<file path="config.mk">
export PLATFORM = ihp-sg13g2
export DESIGN_NAME = snes_pad_reader
export DESIGN_NICKNAME = d
export VERILOG_FILES = /design/src/rtl/snes_pad_reader.sv
export SDC_FILE = /design/constraint.sdc
export NUM_CORES = 1
export LEC_CHECK = 0
export BUFFER_PORTS_ARGS = -buffer_cell sg13g2_buf_2
export CAP_MARGIN = 0
export CORE_MARGIN = 17
export CORE_UTILIZATION = 30
export CTS_BUF_LIST = sg13g2_buf_2
export CTS_CLUSTER_DIAMETER = 80
export DETAILED_ROUTE_END_ITERATION = 10
export SLEW_MARGIN = 15
export SYNTH_ARGS = -nofsm -noshare
export SYNTH_HDL_FRONTEND = slang
export SYNTH_SLANG_ARGS = --single-unit
</file>
<file path="constraint.sdc">
create_clock -name clk -period 2.3 [get_ports clk]
set_input_delay 0.23 -clock clk [delete_from_list [all_inputs] [get_ports clk]]
set_output_delay 0.23 -clock clk [all_outputs]
set_load 0.02 [all_outputs]
</file>
<file path="src/rtl/snes_pad_reader.sv">
// Console-side SNES/NES pad reader: drives latch and clock, samples serial data,
// and publishes a 16-bit active-low button word plus a presence flag.
module snes_pad_reader #(
    parameter int unsigned HALF_CYC = 128,
    parameter int unsigned POLL_CYC = 357955
) (
    input  logic        clk,
    input  logic        reset_n,
    input  logic        poll_en,
    output logic        pad_latch,
    output logic        pad_clk,
    input  logic        pad_data,
    output logic [15:0] buttons,
    output logic        present,
    output logic        valid
);

    localparam int unsigned CNT_W = $clog2(2 * HALF_CYC);
    localparam int unsigned TMR_W = $clog2(POLL_CYC);
    localparam int unsigned BIT_W = 5;
    localparam logic [BIT_W-1:0] LAST_BIT = BIT_W'(16);
    localparam logic [CNT_W-1:0] LATCH_LAST = CNT_W'(2 * HALF_CYC - 1);
    localparam logic [CNT_W-1:0] HALF_LAST = CNT_W'(HALF_CYC - 1);
    localparam logic [TMR_W-1:0] TMR_LAST = TMR_W'(POLL_CYC - 1);

    typedef enum logic [2:0] {
        S_IDLE,
        S_LATCH,
        S_GAP,
        S_LOW,
        S_HIGH,
        S_DONE
    } state_t;

    state_t             state;
    state_t             state_nxt;
    logic [CNT_W-1:0]   cnt;
    logic [TMR_W-1:0]   timer;
    logic [BIT_W-1:0]   bit_cnt;
    logic [16:0]        shift;
    logic               data_meta;
    logic               data_s;
    logic               start_c;
    logic               cnt_last_c;
    logic               latch_nxt;
    logic               clk_nxt;
    logic               valid_nxt;
    logic               load_nxt;

    // Timer sits at 0 while disabled, so the first enabled cycle is also a start.
    assign start_c    = poll_en && (timer == '0);
    assign cnt_last_c = (state == S_LATCH) ? (cnt == LATCH_LAST) : (cnt == HALF_LAST);

    // Frame period timer.
    always_ff @(posedge clk or negedge reset_n) begin
        if (!reset_n) begin
            timer <= '0;
        end else if (!poll_en || timer == TMR_LAST) begin
            timer <= '0;
        end else begin
            timer <= timer + TMR_W'(1);
        end
    end

    // Two-flop synchroniser; idles at the pulled-up level.
    always_ff @(posedge clk or negedge reset_n) begin
        if (!reset_n) begin
            data_meta <= 1'b1;
            data_s    <= 1'b1;
        end else begin
            data_meta <= pad_data;
            data_s    <= data_meta;
        end
    end

    // State register.
    always_ff @(posedge clk or negedge reset_n) begin
        if (!reset_n) begin
            state <= S_IDLE;
        end else begin
            state <= state_nxt;
        end
    end

    // Next-state logic.
    always_comb begin
        state_nxt = state;
        case (state)
            S_IDLE:  if (start_c)    state_nxt = S_LATCH;
            S_LATCH: if (cnt_last_c) state_nxt = S_GAP;
            S_GAP:   if (cnt_last_c) state_nxt = S_LOW;
            S_LOW:   if (cnt_last_c) state_nxt = S_HIGH;
            S_HIGH:  if (cnt_last_c) state_nxt = (bit_cnt == LAST_BIT) ? S_DONE : S_LOW;
            S_DONE:  state_nxt = S_IDLE;
            default: state_nxt = S_IDLE;
        endcase
    end

    // Phase counter, bit index and sample shift register.
    always_ff @(posedge clk or negedge reset_n) begin
        if (!reset_n) begin
            cnt     <= '0;
            bit_cnt <= '0;
            shift   <= '1;
        end else begin
            if (state == S_IDLE || state_nxt != state) begin
                cnt <= '0;
            end else begin
                cnt <= cnt + CNT_W'(1);
            end
            if (state == S_IDLE) begin
                bit_cnt <= '0;
            end else if (state == S_HIGH && cnt_last_c) begin
                bit_cnt <= bit_cnt + BIT_W'(1);
            end
            if (state == S_LOW && cnt_last_c) begin
                shift[bit_cnt] <= data_s;
            end
        end
    end

    // Output decode from the next state so registered outputs line up with the state.
    always_comb begin
        latch_nxt = 1'b0;
        clk_nxt   = 1'b1;
        valid_nxt = 1'b0;
        load_nxt  = 1'b0;
        case (state_nxt)
            S_LATCH: latch_nxt = 1'b1;
            S_LOW:   clk_nxt   = 1'b0;
            S_DONE: begin
                valid_nxt = 1'b1;
                load_nxt  = 1'b1;
            end
            default: ;
        endcase
    end

    // Output registers; the result word is loaded whole, only on DONE.
    always_ff @(posedge clk or negedge reset_n) begin
        if (!reset_n) begin
            pad_latch <= 1'b0;
            pad_clk   <= 1'b1;
            valid     <= 1'b0;
            buttons   <= 16'hFFFF;
            present   <= 1'b0;
        end else begin
            pad_latch <= latch_nxt;
            pad_clk   <= clk_nxt;
            valid     <= valid_nxt;
            if (load_nxt) begin
                buttons <= shift[15:0];
                present <= ~shift[16];
            end
        end
    end

endmodule
</file>
* Word level (Yosys, flattened, before mapping)
Index checks and enable logic that the tools add are counted.
** Storage, ports and cells
- Word-level logic and storage cells :: 58
- Bits of input ports :: 4
- Bits in registers :: 74
** Operators by class
- Mux-type cells :: 18
- $add $sub $neg :: 3
- Equality and inequality tests :: 12
- Magnitude comparators :: 2
- Reduce and logical (&&, ||, !) cells :: 10
- Bitwise gates (word level) :: 1
** Operators by type and width (count)
- $add A19 B1 Y19 const B :: 1
- $eq A19 B19 Y1 const B :: 1
- $logic_not A19 Y1 :: 1
- $mux W19 :: 1
- $mux W3 :: 6
- $bwmux W17 :: 1
- $pmux W3 S5 :: 1
- $mux W5 :: 2
- $eq A3 B2 Y1 const B :: 3
- $add A8 B1 Y8 const B :: 1
- $eq A8 B7 Y1 const B :: 1
- $eq A8 B8 Y1 const B :: 1
- $mux W8 :: 1
- $eq A3 B1 Y1 const B :: 2
- $eq A3 B3 Y1 const B :: 2
- $lt A5 B6 Y1 const B :: 1
- $add A5 B1 Y5 const B :: 1
- $demux W1 S5 :: 1
- $eq A5 B5 Y1 const B :: 1
- $ge A5 B1 Y1 const B :: 1
- $mux W1 :: 5
- $logic_and A1 B1 Y1 :: 4
- $logic_not A3 Y1 :: 1
- $ne A3 B3 Y1 :: 1
- 4 further kinds :: 5

* Logic depth before layout (Yosys ltp)
Gate-level depths: netlist of the first run.
- Word-level depth :: 7
- Gate-level depth with buffers :: 9

* Worst setup path after synthesis of the first run
OpenSTA, ideal clock, no wires.
- Kind :: reg2reg
- Start :: reg cnt[0]
- End :: reg present
- Stages on the path, launching flop included :: 10
- Arrival time :: 1282 ps
- Required time :: 2178 ps
- Library setup time :: 122 ps
- Slack :: 895 ps
- Cell sequence :: dfrbpq_1 -> nand4_1 -> or2_1 -> buf_2 -> nor4_2 -> o21ai_1 -> nand3_1 -> buf_8 -> buf_16 -> mux2_1
** Between the ends
- Longest elaborated chain between the ends :: 6
- Elaborated cells between the ends (all ways) :: 10
- Classes of those cells :: eq/ne (3); mux (7)
** RTL lines
- start: declaration :: line 37 : logic [CNT_W-1:0] cnt;
- start signal: assignment :: line 109 : cnt <= cnt + CNT_W'(1);
- $eq A8 B7 Y1 / $eq A8 B8 Y1 (equally long branches) :: line 52 : assign cnt_last_c = (state == S_LATCH) ? (cnt == LATCH_LAST) : (cnt == HALF_LAST);
- $mux W1 * :: line 52
- $mux W3, on equally long branches
- $pmux W3 S5 * :: line 88 : case (state)
- via state_nxt[2] :: line 36 : state_t state_nxt;
- $eq A3 B3 Y1 * :: line 128 : case (state_nxt)
- $mux W1 * :: line 128
- end signal: assignment :: line 153 : present <= ~shift[16];
- end: declaration :: line 14 : output logic present,
The timed path passes the listed nets; every way through them passes the cells marked *.
A chain may end at the register's enable or synchronous reset.

* Worst setup path in the final report of the first run
- Start :: reg cnt[0]
- End :: reg buttons[12]
** Between the ends
- Longest elaborated chain between the ends :: 6
- Elaborated cells between the ends (all ways) :: 10
- Classes of those cells :: eq/ne (3); mux (7)
** RTL lines
- $eq A8 B7 Y1 / $eq A8 B8 Y1 (equally long branches) :: line 52
- $mux W1 * :: line 52
- $mux W3, on equally long branches
- $pmux W3 S5 * :: line 88
- $eq A3 B3 Y1 * :: line 128
- $mux W1 * :: line 128
- end signal: assignment :: line 152 : buttons <= shift[15:0];
- end: declaration :: line 13 : output logic [15:0] buttons,
Mark *: on every way between the ends. The rest lies on a longest branch, timed or not.

==> results of run 1 <==
==> cell families (layout without fill, tap and decap cells) <==
family                 Yosys count  count (layout)
flip-flops                      74              74
multiplexers                    35              35
AND/OR/NAND/NOR                136             136
buffers and inverters           47             105
XOR/XNOR                        26              26
AO/OA/AOI/OAI                   23              23
==> flip-flops by register name (all words and copies together) (netlist names) <==
name       count
bit_cnt        5
buttons       16
cnt            8
data_meta      1
data_s         1
pad_clk        1
pad_latch      1
present        1
shift         17
state          3
timer         19
valid          1
==> worst min path at each step <==
stage               from    endpoint
6_report         reset_n  bit_cnt[1]
5_1_grt          reset_n   data_meta
4_1_cts          reset_n  bit_cnt[1]
2_1_floorplan  data_meta      data_s
3_3_place_gp   data_meta      data_s
3_5_place_dp   data_meta      data_s
==> routing by layer <==
metal   part of all wire  vias up
Metal5                 0        -
Metal2              0.53     1018
Metal3              0.44       40
Metal1                 -     1298
Metal4             0.026        0
==> power groups by stage <==
| stage | combinational [W] | clock, W | sequential, W |
|---|---|---|---|
| 3_3_place_gp | 0.0000343 | 0 | 0.00175 |
| 3_5_place_dp | 0.0000353 | 0 | 0.00175 |
| 5_1_grt | 0.0000404 | 0.000489 | 0.00172 |
| 2_1_floorplan | 0.0000106 | 0 | 0.00175 |
| 4_1_cts | 0.0000364 | 0.000437 | 0.00172 |
| 6_report | 0.0000355 | 0.000424 | 0.00172 |
==> worst max-delay path, delay by kind of cell (launching register included) <==
family,cells,cell delay [ns]
AOI/OAI and AO/OA,1,0.13
and+or+nand+nor,4,1.01
muxes,1,0.14
buffers and inverters,1,0.21
DFF,1,0.24
==> cells in the final DEF, fill, tap and decap left out, drive strengths merged, types with 3 or more instances in the layout <==
| cell | n |
|---|---|
| or2 | 3 |
| nand4 | 9 |
| and2 | 5 |
| nor4 | 10 |
| inv | 38 |
| buf | 66 |
| dfrbpq | 74 |
| nor3 | 5 |
| nand2 | 31 |
| nor2b | 4 |
| xor2 | 15 |
| nor2 | 40 |
| xnor2 | 11 |
| o21ai | 12 |
| a21oi | 10 |
| and3 | 3 |
| nand3 | 16 |
| mux2 | 35 |
| or4 | 4 |
==> metrics by stage <==
step                      cells  power (W)
final                       399   0.002184
after global routing        399   0.002249
after CTS                   399   0.002197
after detailed placement    375   0.001790
after global placement      375   0.001789
after floorplan             341   0.001765
==> cell type report <==
| type | count | area, µm² | area share |
|---|---|---|---|
| multi-input cells | 220 | 2439 | 0.3561 |
| inverters | 32 | 174.2 | 0.02544 |
| clock buffers | 17 | 154.2 | 0.02252 |
| clock inverters | 6 | 32.66 | 0.004769 |
| repair buffers | 50 | 422.8 | 0.06174 |
| flip-flops and latches | 74 | 3625 | 0.5294 |
==> impl_metrics.yaml, run 1 <==
floorplan:
  io_pins: 24
  core-area_mm2: 0.02096
  die-width_um: 180.3
  die-height_um: 180.3
  row_count: 38
  taps: 0
  die_area_mm2: 0.03251
  initial_core_util: 0.3064
power_and_ir_drop:
  p_leak_nw: 906.3
  power.density_mw_per_mm2: 319.0
  p_switching_w: 0.0003023
  pwr-share-comb: 0.016
  ir_worst_vdd_v: 0.002019
  p_int_w: 0.001881
  pwr-share-seq: 0.790
  p_sw_frac: 0.1384
  clockPowerShare: 0.194
setup_path:
  cp.arrival_ns: 2.06
  rrSetupSlack_ns: 0.44
  crit_path_top_delay_cell: "nand3_1"
  cp.required_ns: 2.50
  cp-endpoint: "buttons[12]"
  slowest_delay_ns: 0.41
  crit_path_start_kind: "flip-flop"
  cp_max_fo: 8
  path_class: "flip-flop to flip-flop"
  r2r_cells: 7
  r2r-end: "buttons[12]"
  reg2reg_from: "cnt[0]"
  endpoint_kind: "flip-flop"
  cp-startpoint: "cnt[0]"
  crit_chain: "nand4_1 -> nor3_1 -> a21oi_1 -> nor2b_1 -> nand3_1 -> buf_4 -> mux2_1"
clock_tree:
  cts_hold_buffers: 1
  clock_path_buffers: 2
  root_buffer: "buf_2"
  clkTransAtPathRegs_ns: 0.07
  postCtsSetupBuffers: 0
  cts_buffers: 17
  ctsResizeCount: 0
  cts_tree: "done"
  clk_latency_ns: 0.33
  clock-sinks: 74
  cts_htree_levels: 4
outcome:
  status: "finished with violations"
  violations: "max-fanout violations"
synth:
  synth_compound_area_frac: 0.03277
  ys_top_cells_by_area: "dfrbpq_1, mux2_1, nor2_1, nand2_1, xor2_1"
  synth-xor-area-share: 0.05877
  yosys.area_share.simple: 0.1871
  syn_inst: 341
  yosysWarnings: 1
  synth_largest_area_cell: "dfrbpq_1"
  synth_flop_cell: "dfrbpq_1"
  synthTopCellsByCount: "dfrbpq_1, nor2_1, inv_1"
  synth.cell_area_mm2: 0.006421
  synth-seq-area-share: 0.5646
  synth_comb_area_leader: "simple AND/OR/NAND/NOR gates"
  syn-num-nets: 345
  syn_area_per_cell_um2: 18.83
  synth_mux_area_frac: 0.1012
  synth.most_common_cell: "dfrbpq_1"
  ys_types: 30
  synth-seq-cells: 74
  yosysTopAreaCellShare: 0.5646
timing:
  fmax_mhz: 538.6
  worst_pin_slew_ns: 0.4533
  rsz0062_at_grt: "no"
  worst_hold_slack_ns: 0.1367
  period_needed_ns: 1.857
  finClkSkew_ns: 0.01389
  hold_violations: 0
  finalSetupViolations: 0
  drv_fanout: 1
  slew_viol_final: 0
  setup-tns-final_ns: 0
  fin_ws_ns: 0.4434
  finalCritPeriodShare: 0.8072
  slew-limit-headroom: 0.8192
global_routing:
  use_metal3: 0.06342
  grt_pass1_vias: 2467
  grtUsageTotal: 0.03961
  metal4_usage: 0.001509
  grt_pass1_wl_mm: 15.00
  grt.busiest_layer: "Metal2"
  grt.overflow.total: 0
  grt_max_degree: 17
  antenna_found_initial: 0
  metal2_usage: 0.09768
drt:
  metal2_length_mm: 4.746
  postRouteWirelength_mm: 8.928
  routed-wl-metal4_um: 231
  vias: 2356
  vias_per_cell: 5.905
  wl_per_cell_um: 22.38
  ant_nets: 0
  drc: 0
  wl_metal3_mm: 3.950
  first_pass_iters: 4
  drtIter0Drc: 150
cells_and_area:
  num_antenna_cells: 0
  drive_above_1_share: 0.1303
  fill_cells: 1364
  postLayoutCoreUtil: 0.3267
  syn_to_final_growth_pct: 6.640
  final_cell_area_mm2: 0.006848
  fin_nets: 399
placed_design:
  dp_hpwl_mm: 6.651
  pre_cts_slack_ns: 0.4770
  port_buffers: 23
  placed_cell_area_mm2: 0.006644
  globalplace.congestion: 0.4650
run:
  maxCapViolCount: 0
min_path:
  hp-class: "input port to async pin"
(Power assumes the default switching activity.)
==> inputs of run 2 (changes only) <==
==> constraint.sdc (replaced) <==
create_clock -name clk -period 1.71 [get_ports clk]
set_input_delay 0.171 -clock clk [delete_from_list [all_inputs] [get_ports clk]]
set_output_delay 0.171 -clock clk [all_outputs]
set_load 0.02 [all_outputs]
==> run 2 against run 1 <==
Against the previous run:
- the run still ends with max-fanout violations unresolved
- combinational power grew 38%
- maximum frequency grew 14%
- non-clock buffer count grew 8
- total power grew 35%
- register-to-register slack lost 0.36 ns
- final cell count grew 2.0%
- sequential share of layout area shrank 0.72 points
- clock-buffer cell count is the same
- critical path depth grew 2
- critical path type unchanged
- critical endpoint is now buttons[4]
- largest power group unchanged
==> impl_metrics.yaml, run 2 (synthesis results as in run 1) <==
drt:
  first_pass_iters: 4
  routed-wl-metal4_um: 182
  drtIter0Drc: 107
  vias_per_cell: 5.909
  drc: 0
  wl_per_cell_um: 22.81
  metal2_length_mm: 5.055
  vias: 2405
  postRouteWirelength_mm: 9.282
  wl_metal3_mm: 4.043
  ant_nets: 0
cells_and_area:
  drive_above_1_share: 0.1376
  final_cell_mix: "dfrbpq_1, buf_2, nor2_1"
  fill_cells: 1388
  num_antenna_cells: 0
  regMostFlops: "timer"
  fin_nets: 407
  reg.largest.list: "timer x19, shift x17, buttons x16"
  syn_to_final_growth_pct: 8.110
  largest_reg_flops: 19
  layout_commonest_cell: "dfrbpq_1"
setup_path:
  cp_max_fo: 8
  path_class: "flip-flop to flip-flop"
  r2r-end: "buttons[4]"
  crit_path_start_kind: "flip-flop"
  cp.required_ns: 1.92
  rrSetupSlack_ns: 0.09
  endpoint_kind: "flip-flop"
  r2r_cells: 9
  reg2reg_from: "cnt[0]"
  cp.arrival_ns: 1.83
min_path:
  hp-class: "input port to flip-flop"
  hold_end: "timer[12]"
  whs_path_depth: 4
  hp-start: "poll_en"
clock_tree:
  cts_buffers: 17
  clock_path_buffers: 2
  clk_latency_ns: 0.32
  cts_htree_levels: 4
  root_buffer: "buf_2"
  clock-sinks: 74
  clkTransAtPathRegs_ns: 0.07
  cts_tree: "done"
timing:
  slew_viol_final: 0
  fin_ws_ns: 0.08828
  worst_hold_slack_ns: 0.2021
  period_needed_ns: 1.622
  worst_pin_slew_ns: 0.2338
  finalSetupViolations: 0
  finClkSkew_ns: 0.009785
  fmax_mhz: 616.6
  slew-limit-headroom: 0.9068
  hold_violations: 0
  drv_fanout: 1
  finalCritPeriodShare: 0.9484
global_routing:
  grt_pass1_wl_mm: 15.40
  grt_pass1_vias: 2533
  antenna_found_initial: 0
  grt_max_degree: 17
  grtUsageTotal: 0.04050
  grt.overflow.total: 0
power_and_ir_drop:
  power.density_mw_per_mm2: 425.1
  ir_worst_vdd_v: 0.002721
  report.power.total_w: 0.002951
  p_leak_nw: 896.5
outcome:
  status: "finished with violations"
  violations: "max-fanout violations"
floorplan:
  die-width_um: 180.3
  io_pins: 24
  taps: 0
  row_count: 38
  die_area_mm2: 0.03251
  core-area_mm2: 0.02096
  die-height_um: 180.3
  initial_core_util: 0.3064
placed_design:
  globalplace.congestion: 0.4738
  dp_hpwl_mm: 6.979
  port_buffers: 23
  pre_cts_slack_ns: 0.06693
run:
  maxCapViolCount: 0
run 2: critical path: stages, from the launching register on:
cell      delay (ns)
dfrbpq_1        0.24
nand4_1         0.16
buf_2           0.14
or2_1           0.18
nor4_2          0.16
o21ai_1         0.12
nand3_1         0.09
buf_8           0.10
buf_1           0.13
mux2_2          0.20
run 2: worst max path at each step:
stage | start | end | slack, ns | cells past startpoint
after floorplan | cnt[0] | present | 0.31 | 9
after global placement | cnt[0] | buttons[5] | 0.13 | 8
after detailed placement | cnt[0] | buttons[7] | 0.07 | 8
after CTS | cnt[0] | buttons[4] | 0.05 | 8
after global routing | cnt[0] | buttons[7] | -0.03 | 9
final | cnt[0] | buttons[4] | 0.09 | 9
run 2: layout make-up:
type	instances	area [µm²]	share of cell area
clock buffer	17	154.2	0.02222
timing repair buffer	58	499.0	0.07188
inverter	32	174.2	0.02509
sequential	74	3625	0.5222
multi-input combinational	220	2457	0.3539
clock inverter	6	32.66	0.004705
run 2: metrics by stage:
stage | area (µm²) | setup TNS, ns | cells | utilization
3_3_place_gp | 6697 | 0 | 380 | 0.3195
2_1_floorplan | 6421 | 0 | 341 | -
5_1_grt | 6942 | -0.1036 | 407 | 0.3312
4_1_cts | 6900 | 0 | 404 | 0.3292
3_5_place_dp | 6697 | 0 | 380 | 0.3195
6_report | 6942 | 0 | 407 | 0.3312
run 2: layer usage:
metal / part of all wire / track usage
Metal3: 0.44 / 0.06446
Metal4: 0.020 / 0
Metal5: 0 / 0
Metal2: 0.54 / 0.1019
run 2: power breakdown:
part | total [W] | internal (W) | switching [W]
registers | 0.00232 | 0.00231 | 0.00000665
clock network | 0.000583 | 0.000204 | 0.000379
logic | 0.0000489 | 0.0000149 | 0.0000339
total | 0.00295 | 0.00253 | 0.000419
run 2: what timing repair did:
item,4_1_cts,5_1_grt
setup buffers,0,3
gates resized for setup,0,2
endpoints found under the hold margin,1,0
setup endpoints to repair,0,11
hold buffers,1,0
==> inputs of run 3 (changes only) <==
--- a/config.mk
+++ b/config.mk
@@ -6,7 +6,8 @@
 export NUM_CORES = 1
 export LEC_CHECK = 0
 export BUFFER_PORTS_ARGS = -buffer_cell sg13g2_buf_2
-export CAP_MARGIN = 0
+export CAP_MARGIN = 20
+export CORE_ASPECT_RATIO = 0.75
 export CORE_MARGIN = 17
 export CORE_UTILIZATION = 30
 export CTS_BUF_LIST = sg13g2_buf_2
==> constraint.sdc (replaced) <==
create_clock -name clk -period 1.71 [get_ports clk]
set_input_delay 0 -clock clk [delete_from_list [all_inputs] [get_ports clk]]
set_output_delay 0 -clock clk [all_outputs]
set_load 0.02 [all_outputs]
==> run 3 against run 2 <==
Against the previous run:
- clock skew rose by 0.0068 ns
- global-route usage rose by 0.14 points
- largest power group unchanged
- maximum frequency up 4.8%
- critical endpoint is now buttons[1]
- via count is 1.8% higher
- register-to-register slack improved by 0.07 ns
- worst setup slack better by 0.075 ns
- the flow still finishes with violations (max-fanout violations)
- first-iteration DRC count rose by 14%
==> impl_metrics.yaml, run 3 (synthesis results as in run 1) <==
timing:
  worst_pin_slew_ns: 0.2518
  rsz0062_at_grt: "no"
  period_needed_ns: 1.547
  setup-tns-final_ns: 0
  finalSetupViolations: 0
  finalCritPeriodShare: 0.9047
  drv_fanout: 1
  finClkSkew_ns: 0.01659
  slew_viol_final: 0
  fmax_mhz: 646.4
  hold_violations: 0
  slew-limit-headroom: 0.8996
cells_and_area:
  ff_latch_area_mm2: 0.003627
  fin_nets: 409
  syn_to_final_growth_pct: 8.477
  final_cell_mix: "dfrbpq_1, buf_2, nor2_1"
  num_antenna_cells: 0
  postLayoutCoreUtil: 0.3314
  layout_commonest_cell: "dfrbpq_1"
  reg.largest.list: "timer x19, shift x17, buttons x16"
  fill_cells: 1367
  fin_cells: 409
  multiInputGateArea_mm2: 0.002457
  drive_above_1_share: 0.1369
  regMostFlops: "timer"
  largest_reg_flops: 19
drt:
  routed-wl-metal4_um: 230
  drc: 0
  postRouteWirelength_mm: 9.502
  wl_per_cell_um: 23.23
  first_pass_iters: 4
  ant_nets: 0
  wl_metal3_mm: 4.536
  vias_per_cell: 5.985
  metal2_length_mm: 4.674
  vias: 2448
  drtIter0Drc: 122
setup_path:
  path_class: "flip-flop to flip-flop"
  endpoint_kind: "flip-flop"
  crit_chain: "nand4_1 -> buf_1 -> nor2_2 -> nand4_1 -> o21ai_1 -> nand3_1 -> buf_4 -> buf_2 -> mux2_2"
  cp.arrival_ns: 1.75
  crit_path_start_kind: "flip-flop"
  r2r_cells: 9
  crit_path_top_delay_cell: "dfrbpq_1"
  cp.required_ns: 1.92
  crit_path_frequent_cell: "nand4_1"
  cp_max_fo: 6
  cpLargestDelayFamily: "simple AND/OR/NAND/NOR gates"
  slowest_delay_ns: 0.22
  critical_path_buf_inv_count: 3
  path_depth: 9
floorplan:
  initial_core_util: 0.3055
  die-height_um: 160.7
  taps: 0
  row_count: 33
  io_pins: 24
  die_area_mm2: 0.03261
  core-area_mm2: 0.02102
  die-width_um: 202.9
power_and_ir_drop:
  p_leak_nw: 902.1
  ir_worst_vdd_v: 0.003744
  power.density_mw_per_mm2: 423.1
  report.power.total_w: 0.002947
placed_design:
  port_buffers: 23
  placed_cells: 381
  dp_hpwl_mm: 7.155
  globalplace.congestion: 0.4513
clock_tree:
  clk_latency_ns: 0.33
  clock-sinks: 74
  cts_buffers: 17
  cts_tree: "done"
  root_buffer: "buf_2"
  cts_htree_levels: 4
  clkTransAtPathRegs_ns: 0.06
  clock_path_buffers: 2
global_routing:
  grt.overflow.total: 0
  grtUsageTotal: 0.04189
  grt_pass1_wl_mm: 15.73
  grt_max_degree: 17
  grt_pass1_vias: 2602
  antenna_found_initial: 0
outcome:
  status: "finished with violations"
  violations: "max-fanout violations"
run:
  maxCapViolCount: 0
min_path:
  hp-class: "input port to flip-flop"
  whs_path_depth: 3
-- run 3: cell count changes in the layout (fill, tap and decap cells not counted), sizes merged --
| cell | delta |
|---|---|
| dlygate4sd3 | +2 |
-- run 3: per-stage QoR --
step / instance area (µm²) / hold WS, ns / setup WS, ns
floorplan: 6421 / 0.05084 / 0.3054
finish: 6965 / 0.1416 / 0.1630
detailed placement: 6681 / 0.1112 / 0.04509
global placement: 6681 / 0.1144 / 0.1147
CTS: 6916 / 0.1257 / 0.01717
global route: 6965 / 0.09553 / 0.01162
-- run 3: power breakdown --
group / total [W] / internal (W) / switching [W]
Sequential: 0.00232 / 0.00231 / 0.00000597
Combinational: 0.0000514 / 0.0000163 / 0.0000350
Clock: 0.000576 / 0.000204 / 0.000372
Total: 0.00295 / 0.00253 / 0.000413
-- run 3: final timing paths --
| check | startpoint | end | slack, ns |
|---|---|---|---|
| max reg2reg | cnt[2] | buttons[1] | 0.16 |
| min | pad_data | data_meta | 0.14 |
| min in group asynchronous | reset_n | cnt[5] | 0.23 |
| max in group asynchronous | reset_n | timer[3] | 0.94 |
| min reg2reg | data_meta | data_s | 0.20 |
| max | cnt[2] | buttons[1] | 0.16 |
-- run 3: repair_timing --
action                     in CTS  in global routing
setup endpoints to repair       0                 14
hold buffers                    3                  0
gates resized for setup         0                  7
hold endpoints to repair        7                  0
setup buffers                   0                  2
-- run 3: tightest hold or removal path, stage by stage --
cell and delay, ns:
dlygate4sd3_1 0.35, buf_2 0.07, inv_1 0.02
-- run 3: layer usage --
layer	vias to the layer above	part of all wire	global-route usage
Metal1	1323	-	-
Metal2	1057	0.49	0.09714
Metal3	57	0.48	0.07304
Metal4	11	0.024	0
Metal5	-	0.0063	0
-- run 3: layout make-up --
class,instances,share of cell area
timing repair buffer,60,0.07476
multi-input combinational,220,0.3527
inverter,32,0.02501
clock buffer,17,0.02214
clock inverter,6,0.004689
sequential,74,0.5207
